==> src/rtl/conv_pool_pixel_seq.sv <==
// Channel-serial XNOR-popcount convolution over P*P pool positions, accumulated
// across CHAN beats, thresholded against an offset and pooled to one output bit.
module conv_pool_pixel_seq #(
  parameter int K    = 5,
  parameter int P    = 2,
  parameter int CHAN = 5,
  parameter int BW   = $clog2(CHAN*K*K+1)
) (
  input  logic                           clk,
  input  logic                           rst,
  input  logic                           in_valid,
  output logic                           in_ready,
  input  logic [(K+P-1)*(K+P-1)-1:0]     in_image,
  input  logic [K*K-1:0]                 in_kernel,
  input  logic [BW-1:0]                  in_offset,
  input  logic                           in_mode,
  output logic                           out_valid,
  input  logic                           out_ready,
  output logic                           out_pixel,
  output logic [P*P*BW-1:0]              out_sums
);

  localparam int WIN = K + P - 1;
  localparam int NP  = P * P;
  localparam int CW  = $clog2(CHAN + 1);

  typedef enum logic [1:0] {IDLE, ACCUM, DONE} state_t;

  state_t          state_reg, state_next;
  logic [CW-1:0]   ch_cnt_reg, ch_cnt_next;
  logic [BW-1:0]   acc_reg  [NP];
  logic [BW-1:0]   acc_next [NP];
  logic [BW-1:0]   offset_reg;
  logic            mode_reg;
  logic            pixel_reg;

  logic            accept;
  logic            first_beat;
  logic [BW-1:0]   offset_eff;
  logic            mode_eff;
  logic [NP-1:0]   bin;
  logic            pixel_next;

  // rst gates in_ready so nothing is accepted while the block is held in reset
  assign in_ready   = !rst && (state_reg != DONE);
  assign accept     = in_valid && in_ready;
  assign first_beat = (state_reg == IDLE);

  // The first beat of a pixel supplies offset/mode directly (needed when CHAN==1)
  assign offset_eff = first_beat ? in_offset : offset_reg;
  assign mode_eff   = first_beat ? in_mode   : mode_reg;

  generate
    for (genvar gi = 0; gi < NP; gi++) begin : g_pos
      localparam int PY = gi / P;
      localparam int PX = gi % P;

      logic [K*K-1:0] match;
      logic [BW-1:0]  pc;

      always_comb begin
        match = '0;
        for (int ky = 0; ky < K; ky++) begin
          for (int kx = 0; kx < K; kx++) begin
            match[ky*K+kx] = ~(in_image[(PY+ky)*WIN+PX+kx] ^ in_kernel[ky*K+kx]);
          end
        end
      end

      always_comb begin
        pc = '0;
        for (int j = 0; j < K*K; j++) begin
          pc = pc + BW'(match[j]);
        end
      end

      assign acc_next[gi]            = first_beat ? pc : acc_reg[gi] + pc;
      assign bin[gi]                 = (acc_next[gi] > offset_eff);
      assign out_sums[gi*BW +: BW]   = acc_reg[gi];
    end
  endgenerate

  assign pixel_next = mode_eff ? (&bin) : (|bin);

  always_comb begin
    state_next  = state_reg;
    ch_cnt_next = ch_cnt_reg;
    unique case (state_reg)
      IDLE: begin
        if (accept) begin
          if (CHAN == 1) begin
            state_next  = DONE;
            ch_cnt_next = '0;
          end else begin
            state_next  = ACCUM;
            ch_cnt_next = CW'(1);
          end
        end
      end
      ACCUM: begin
        if (accept) begin
          if (ch_cnt_reg == CW'(CHAN - 1)) begin
            state_next  = DONE;
            ch_cnt_next = '0;
          end else begin
            ch_cnt_next = ch_cnt_reg + CW'(1);
          end
        end
      end
      DONE: begin
        if (out_ready) state_next = IDLE;
      end
      default: state_next = IDLE;
    endcase
  end

  always_ff @(posedge clk) begin
    if (rst) begin
      state_reg  <= IDLE;
      ch_cnt_reg <= '0;
      offset_reg <= '0;
      mode_reg   <= 1'b0;
      pixel_reg  <= 1'b0;
      for (int i = 0; i < NP; i++) acc_reg[i] <= '0;
    end else begin
      state_reg  <= state_next;
      ch_cnt_reg <= ch_cnt_next;
      if (accept) begin
        acc_reg <= acc_next;
        if (first_beat) begin
          offset_reg <= in_offset;
          mode_reg   <= in_mode;
        end
        if (state_next == DONE) pixel_reg <= pixel_next;
      end
    end
  end

  assign out_valid = (state_reg == DONE);
  assign out_pixel = pixel_reg;

endmodule

==> config.mk <==
export PLATFORM = asap7
export DESIGN_NAME = conv_pool_pixel_seq
export DESIGN_NICKNAME = d
export VERILOG_FILES = /design/src/rtl/conv_pool_pixel_seq.sv
export SDC_FILE = /design/constraint.sdc
export NUM_CORES = 1
export LEC_CHECK = 0
export ABC_AREA = 1
export BUFFER_PORTS_ARGS = -buffer_cell BUFx3_ASAP7_75t_R
export CORE_MARGIN = 1
export CORE_UTILIZATION = 48
export CORNER = BC
export CTS_CLUSTER_SIZE = 20
export DETAILED_ROUTE_END_ITERATION = 6
export PLACE_DENSITY = 0.68
export SETUP_SLACK_MARGIN = 40.0
export SLEW_MARGIN = 20
export SYNTH_ARGS = -nofsm -noshare
export SYNTH_HDL_FRONTEND = slang
export SYNTH_SLANG_ARGS = --single-unit
==> constraint.sdc <==
# times in ps, capacitances in fF
create_clock -name clk -period 774 [get_ports clk]
set_input_delay 38.7 -clock clk [delete_from_list [all_inputs] [get_ports clk]]
set_output_delay 38.7 -clock clk [all_outputs]
set_load 0.5 [all_outputs]
==> flow_summary.toml, run 1 <==
[global_route]
grt_max_degree = 43
grtUsageTotal = 0.09295
first_global_vias = 6921
grt_overflow_total = 0
grt_pass1_wl_mm = 3.421

[clocking]
clk_latency_ps = 44
hold_buffers = 0
clk_path_buf_depth = 2
htreeDepth = 2
clock_sinks = 42
cts_buffers = 5
cts_root_buf = "BUFx4"
cts_resized = 0
cts_tree = "done"
clkTransAtPathRegs_ps = 18
postCtsSetupRepairBufs = 0

[synth]
synth.top_cell.area_share = 0.1521
synthesis.area_sq_um = 106.0
synth_area_leaders = "FAx1 (15%), DFFHQNx1 (12%), XNOR2x2 (11%), AOI21x1 (9.4%), XOR2x2 (7.6%)"
yosys.area.top_type = "FAx1"
ys_seq_area_frac = 0.1155
ys_types = 37
yosysMostFrequentCell = "INVx1"
synth_commonest_cells = "INVx1 (175), AOI21x1 (85), FAx1 (79)"
async_reset_ff_frac = 0
avgSynthCellArea_sq_um = 0.1188
ys.flop_type = "DFFHQNx1"
ys_seq_elements = 42
synth_nets = 1044
synth-warning-count = 1
syn_inst = 892

[drt]
postRouteAntennaNets = 0
first_pass_iters = 3
wirelength_mm = 2.101
vias = 7237
remaining_drc_errors = 0
dr.first_iter.drc_count = 119
dr_wl_m4_um = 206
wl_m3_mm = 1.042
dr.max_layer_used = "M5"
wl_per_cell_um = 1.922
routed_via_density = 6.621
drt-m2-wl_um = 830

[finish]
area_growth_pct = 10.55
antenna_cells = 0
fin_area_sq_um = 117.2
n_fill_cell = 1216
largest_register_ffs = 28
finalNonFillerCells = 1093
fin_nets = 1136
layout-drive-gt1-share = 0.3117

[worst_setup_path]
cp.arrival_ps = 732
start_kind = "input port"
reg2reg_slack_ps = 438
path_class = "in2reg"
crit_required_ps = 809
crit_fanout = 4
cp-end-kind = "flip-flop"

[outcome]
status = "complete, no violations"

[sta]
rsz0062_at_grt = "false"
fin_crit_sh = 0.8997
tns_ps = 0
slew_headroom = 0.4139
period_needed_ps = 696.4
setup_violations = 0
hold_viol = 0
tightest_slew_ps = 187.6
drv_slew = 0
max_freq_ghz = 1.436
skew_ps = 2.639

[die]
io_pins = 104
rows = 54
die_y_um = 16.86
core_sq_um = 215.7
die_w_um = 16.86
initial_core_util = 0.4914
die-area_sq_um = 284.3

[placed_design]
place_hpwl_mm = 1.844
gp_congestion = 0.5621
place_inst = 1085
port_buffers = 103
placed_area_sq_um = 116.2

[flow_run]
cap_violations = 0

[worst_hold_path]
hp-class = "in2reg"
## logic make-up after synthesis
group,Yosys count,synth area share
compound gates,214,0.2260
simple gates,212,0.2032
buf+inv,209,0.09986
xor+xnor,126,0.1909
fa+ha+maj,89,0.1645
flops,42,0.1155
## final timing paths
| check | from | end | cells after the start |
|---|---|---|---|
| worst max-delay path | in_kernel[1] | out_pixel | 28 |
| worst min-delay path | rst | ch_cnt_reg[1] | 2 |
| worst max register to register | state_reg[0] | out_pixel | 13 |
| worst min register to register | mode_reg | mode_reg | 1 |
## layout by cell type, fill, tap and decap left out, types with 5 or more instances in the layout
cell,count
NAND3x1,13
BUFx3,105
NAND2x1,68
INVx1,175
AND2x2,14
DFFHQNx1,42
AO32x1,21
MAJx2,10
XNOR2x2,74
AOI21x1,85
NOR2x2,7
NOR2x1,78
INVx2,12
NAND2x2,10
XOR2x2,50
FAx1,79
NOR3x1,9
OAI21x1,60
AO21x1,34
AND3x1,6
BUFx4,5
OA21x2,8
## per-stage QoR
| stage | hold slack, ps | util | worst slack [ps] |
|---|---|---|---|
| 6_report | 13.57 | 0.5432 | 77.62 |
| 5_1_grt | 10.97 | 0.5432 | 41.90 |
| 4_1_cts | 11.29 | 0.5432 | 75.72 |
| 3_5_place_dp | 36.22 | 0.5389 | 24.20 |
| 3_3_place_gp | 35.88 | 0.5389 | 34.82 |
| 2_1_floorplan | 35.05 | - | 66.14 |
## cell type report
cell class / count / area, sq um / area share
Inverter: 189 / 8.500 / 0.07254
Multi-Input combinational cell: 641 / 83.16 / 0.7097
Timing Repair Buffer: 105 / 9.185 / 0.07839
Tap cell: 108 / 3.149 / 0.02688
Clock buffer: 8 / 0.9331 / 0.007963
Sequential cell: 42 / 12.25 / 0.1045
## worst max-delay path, stage by stage
cell	delay (ps)
BUFx3	13
XNOR2x2	28
FAx1	65
FAx1	63
FAx1	37
INVx1	16
FAx1	31
INVx1	14
FAx1	55
INVx1	13
FAx1	28
FAx1	72
FAx1	40
INVx1	17
FAx1	42
NOR2x1	12
AOI21x1	12
INVx1	14
NAND2x1	12
NAND3x1	20
AOI21x1	10
AOI21x1	12
AOI21x1	10
AOI21x1	11
OAI21x1	12
NOR2x1	11
AOI21x1	10
AOI21x1	9
## routing by layer
metal	GRT usage	vias up
M2	0.2262	4068
M5	0.01033	0
M4	0.02743	30
M3	0.1863	345
M7	0	-
M1	-	2794
M6	0	0
Power of run 1 is left out: the tool's default activity adds up to more than one toggle a clock period on the data nets, which glitch-free logic cannot reach.
==> run 2, diff against run 1 <==
- CORE_UTILIZATION: 48 -> 55
- PLACE_DENSITY: 0.68 -> 0.76
==> run 2 against run 1 <==
Design area barely moved. Non-clock buffer count fell by 1. Sequential share of layout area barely moved. Routed wire length fell by 4.5%. Critical path depth did not move. Fmax rose by 0.39%. Core utilization rose by 7.2 points. Die area fell by 11%. Flip-flop and latch count did not move. Critical endpoint unchanged.
==> flow_summary.toml, run 2 (synthesis gave the netlist of run 1 again) <==
[outcome]
status = "complete, no violations"

[clocking]
postCtsSetupRepairBufs = 0
cts_root_buf = "BUFx4"
clkTransAtPathRegs_ps = 21
cts_buffers = 5
clock_sinks = 42
clk_latency_ps = 44
hold_buffers = 0
cts_resized = 0
htreeDepth = 2
clk_path_buf_depth = 2
cts_tree = "done"

[finish]
largest_register_ffs = 28
n_fill_cell = 1049
area_growth_pct = 10.45
mostFrequentLayoutCells = "INVx1 (175), BUFx3 (104), AOI21x1 (85)"
antenna_cells = 0
layout-drive-gt1-share = 0.3110
fin_nets = 1135
layout_commonest_cell = "INVx1"

[worst_setup_path]
cp.arrival_ps = 730
start_kind = "input port"
cp-end-kind = "flip-flop"
crit_required_ps = 810
path_class = "in2reg"
crit_fanout = 4

[die]
core_sq_um = 190.4
die_y_um = 15.88
die_w_um = 15.88
rows = 51
io_pins = 104
initial_core_util = 0.5568
die-area_sq_um = 252.2

[flow_run]
cap_violations = 0

[drt]
dr.first_iter.drc_count = 185
vias = 7206
remaining_drc_errors = 0
first_pass_iters = 4
wl_per_cell_um = 1.847
wirelength_mm = 2.006
routed_via_density = 6.635
postRouteAntennaNets = 0

[sta]
rsz0062_at_grt = "false"
period_needed_ps = 693.7
tns_ps = 0
hold_viol = 0
max_freq_ghz = 1.442
fin_crit_sh = 0.8962
slew_headroom = 0.4098
skew_ps = 3.373
setup_violations = 0
drv_slew = 0
tightest_slew_ps = 188.9

[global_route]
grt_max_degree = 43
first_global_vias = 6847
grtUsageTotal = 0.1026
grt_pass1_wl_mm = 3.335
grt_overflow_total = 0

[placed_design]
place_hpwl_mm = 1.772
gp_congestion = 0.5651
port_buffers = 103

[worst_hold_path]
hp-class = "in2reg"
-- run 2: cell count changes in the layout (fill, tap and decap cells not counted) --
cell	previous run	this run
INVx3	2	3
BUFx12	1	0
BUFx4f	1	0
BUFx24	0	1
BUFx3	105	104
-- run 2: metrics by stage --
stage	instance area (sq um)	hold WS (ps)	utilization	instances	worst slack (ps)
final	117.1	12.63	0.6150	1086	80.30
after global routing	117.1	10.54	0.6150	1086	46.14
after detailed placement	116.0	36.23	0.6093	1078	26.46
after CTS	117.1	10.53	0.6150	1086	77.45
after global placement	116.0	35.92	0.6093	1078	37.13
after floorplan	106.0	35.05	-	892	66.14
-- run 2: critical path, cell delays in order --
cell and delay [ps]:
BUFx3 13, XNOR2x2 28, FAx1 63, FAx1 63, FAx1 37, INVx1 16, FAx1 31, INVx1 14
FAx1 54, INVx1 13, FAx1 28, FAx1 70, FAx1 40, INVx1 18, FAx1 43, NOR2x1 13
AOI21x1 12, INVx1 14, NAND2x1 12, NAND3x1 20, AOI21x1 10, AOI21x1 12, AOI21x1 10, AOI21x1 11
OAI21x1 12, NOR2x1 11, AOI21x1 10, AOI21x1 9
-- run 2: final timing paths --
kind           startpoint           end  slack [ps]  depth (start not counted)
max reg2reg  state_reg[0]     out_pixel         436                         13
min reg2reg   out_sums[8]   out_sums[8]          36                          1
min                   rst  state_reg[0]          13                          2
max          in_kernel[1]     out_pixel          80                         28
-- run 2: layer usage --
| layer | vias to the layer above | wire length (um) | GRT usage |
|---|---|---|---|
| M2 | 4009 | 742 | 0.2436 |
| M7 | - | 0 | 0 |
| M4 | 24 | 235 | 0.03089 |
| M6 | 0 | 0 | 0 |
| M3 | 383 | 1000 | 0.2095 |
| M5 | 0 | 27 | 0.01382 |
| M1 | 2790 | - | - |
-- run 2: final cells by class --
| type | instances | area, sq um | area share |
|---|---|---|---|
| clock buffer | 7 | 1.021 | 0.008717 |
| multi-input combinational | 641 | 83.16 | 0.7103 |
| sequential | 42 | 12.25 | 0.1046 |
| tap | 102 | 2.974 | 0.02540 |
| clock inverter | 1 | 0.07290 | 0.0006227 |
| timing repair buffer | 104 | 9.098 | 0.07771 |
| inverter | 189 | 8.500 | 0.07260 |
Power of run 2 is left out for the same reason.
==> run 3, diff against run 2 <==
- BUFFER_PORTS_ARGS: -buffer_cell BUFx3_ASAP7_75t_R -> -buffer_cell BUFx2_ASAP7_75t_R
==> run 3 against run 2 <==
Highest routed layer unchanged. Sequential share of layout area grew 0.10 points. Non-clock buffer count grew 2. Register-to-register slack is essentially flat. Design area shrank 0.96%. Routed wire length grew 1.3%. Critical endpoint unchanged. Via count grew 0.37%. First-iteration DRC count shrank 36%. Critical path depth grew 1.
==> flow_summary.toml, run 3 (synthesis gave the netlist of run 1 again) <==
[outcome]
status = "complete, no violations"

[sta]
setup_violations = 0
period_needed_ps = 689.4
drv_slew = 0
hold_viol = 0
max_freq_ghz = 1.451
rsz0062_at_grt = "false"
holdWs_ps = 18.02
skew_ps = 2.989
tns_ps = 0
slew_headroom = 0.4143
tightest_slew_ps = 187.4
fin_crit_sh = 0.8907

[global_route]
grtUsageTotal = 0.1025
grt_pass1_wl_mm = 3.317
first_global_vias = 6896
grt_overflow_total = 0
grt_max_degree = 43

[clocking]
cts_resized = 0
cts_root_buf = "BUFx4"
hold_buffers = 0
cts_buffers = 5
cts_tree = "done"
clkTransAtPathRegs_ps = 21
htreeDepth = 2
postCtsSetupRepairBufs = 0
clock_sinks = 42
clk_latency_ps = 44
clk_path_buf_depth = 2

[placed_design]
place_hpwl_mm = 1.792
gp_congestion = 0.5845
port_buffers = 103

[worst_hold_path]
whs_path_depth = 2
hp-class = "in2reg"
min_from = "rst"
holdPathEnd = "state_reg[0]"

[finish]
mostFrequentLayoutCells = "INVx1 (175), BUFx2 (103), AOI21x1 (85)"
layout_commonest_cell = "INVx1"
fin_nets = 1137
largest_register_ffs = 28
area_growth_pct = 9.395
layout-drive-gt1-share = 0.3124
fin_util = 0.6091
n_fill_cell = 1054
antenna_cells = 0

[worst_setup_path]
crit_required_ps = 810
cpPeakStageDelay_ps = 76
path_class = "in2reg"
cp.arrival_ps = 725
reg2reg_slack_ps = 436
cp.buffers_inverters = 7
cp-end-kind = "flip-flop"
start_kind = "input port"
cp_slowest_cell = "FAx1"
cpLargestDelayFamily = "adder cells"
rr_startpoint = "state_reg[0]"
reg2reg_depth = 13
r2r_end = "out_pixel"
crit_top_cell = "FAx1"
crit_fanout = 4

[drt]
remaining_drc_errors = 0
wirelength_mm = 2.033
vias = 7233
postRouteAntennaNets = 0
dr.first_iter.drc_count = 118
dr_wl_m4_um = 243
drt-m2-wl_um = 748
first_pass_iters = 3
dr.max_layer_used = "M5"
wl_per_cell_um = 1.869
wl_m3_mm = 1.013
routed_via_density = 6.648

[die]
die_w_um = 15.88
io_pins = 104
core_sq_um = 190.4
die_y_um = 15.88
die-area_sq_um = 252.2
rows = 51
initial_core_util = 0.5568

[flow_run]
cap_violations = 0
==> run 3: changes by cell type in the layout (fill, tap and decap cells not counted) <==
cell    before  now
BUFx2        1  103
BUFx3      104    3
BUFx12       0    1
BUFx4f       0    1
INVx3        3    2
==> run 3: cell type report <==
class	count	area, sq um	area share
Multi-Input combinational cell	641	83.16	0.7172
Sequential cell	42	12.25	0.1056
Inverter	189	8.500	0.07331
Timing Repair Buffer	106	7.771	0.06702
Tap cell	102	2.974	0.02565
Clock buffer	8	1.298	0.01119
==> run 3: worst max-delay path by stage <==
stage	endpoint	cells past startpoint	from	slack, ps
final	out_pixel	29	in_kernel[1]	85
after global routing	out_pixel	29	in_kernel[1]	53
after CTS	out_pixel	28	in_kernel[1]	68
after detailed placement	out_pixel	28	in_kernel[1]	16
after global placement	out_pixel	28	in_kernel[1]	33
after floorplan	out_pixel	27	in_image[1]	66
==> run 3: routing by layer <==
| layer | vias up | global-route usage |
|---|---|---|
| M1 | 2794 | - |
| M2 | 4022 | 0.2395 |
| M3 | 387 | 0.2109 |
| M4 | 30 | 0.03311 |
| M5 | 0 | 0.01382 |
| M6 | 0 | 0 |
| M7 | - | 0 |
==> run 3: per-stage QoR <==
stage	worst slack, ps	std cells	cell area, sq um
3_3_place_gp	32.79	1079	114.6
3_5_place_dp	16.06	1079	114.6
4_1_cts	67.75	1087	115.9
5_1_grt	53.22	1088	116.0
6_report	84.63	1088	116.0
2_1_floorplan	66.14	892	106.0
Power of run 3 is left out for the same reason.
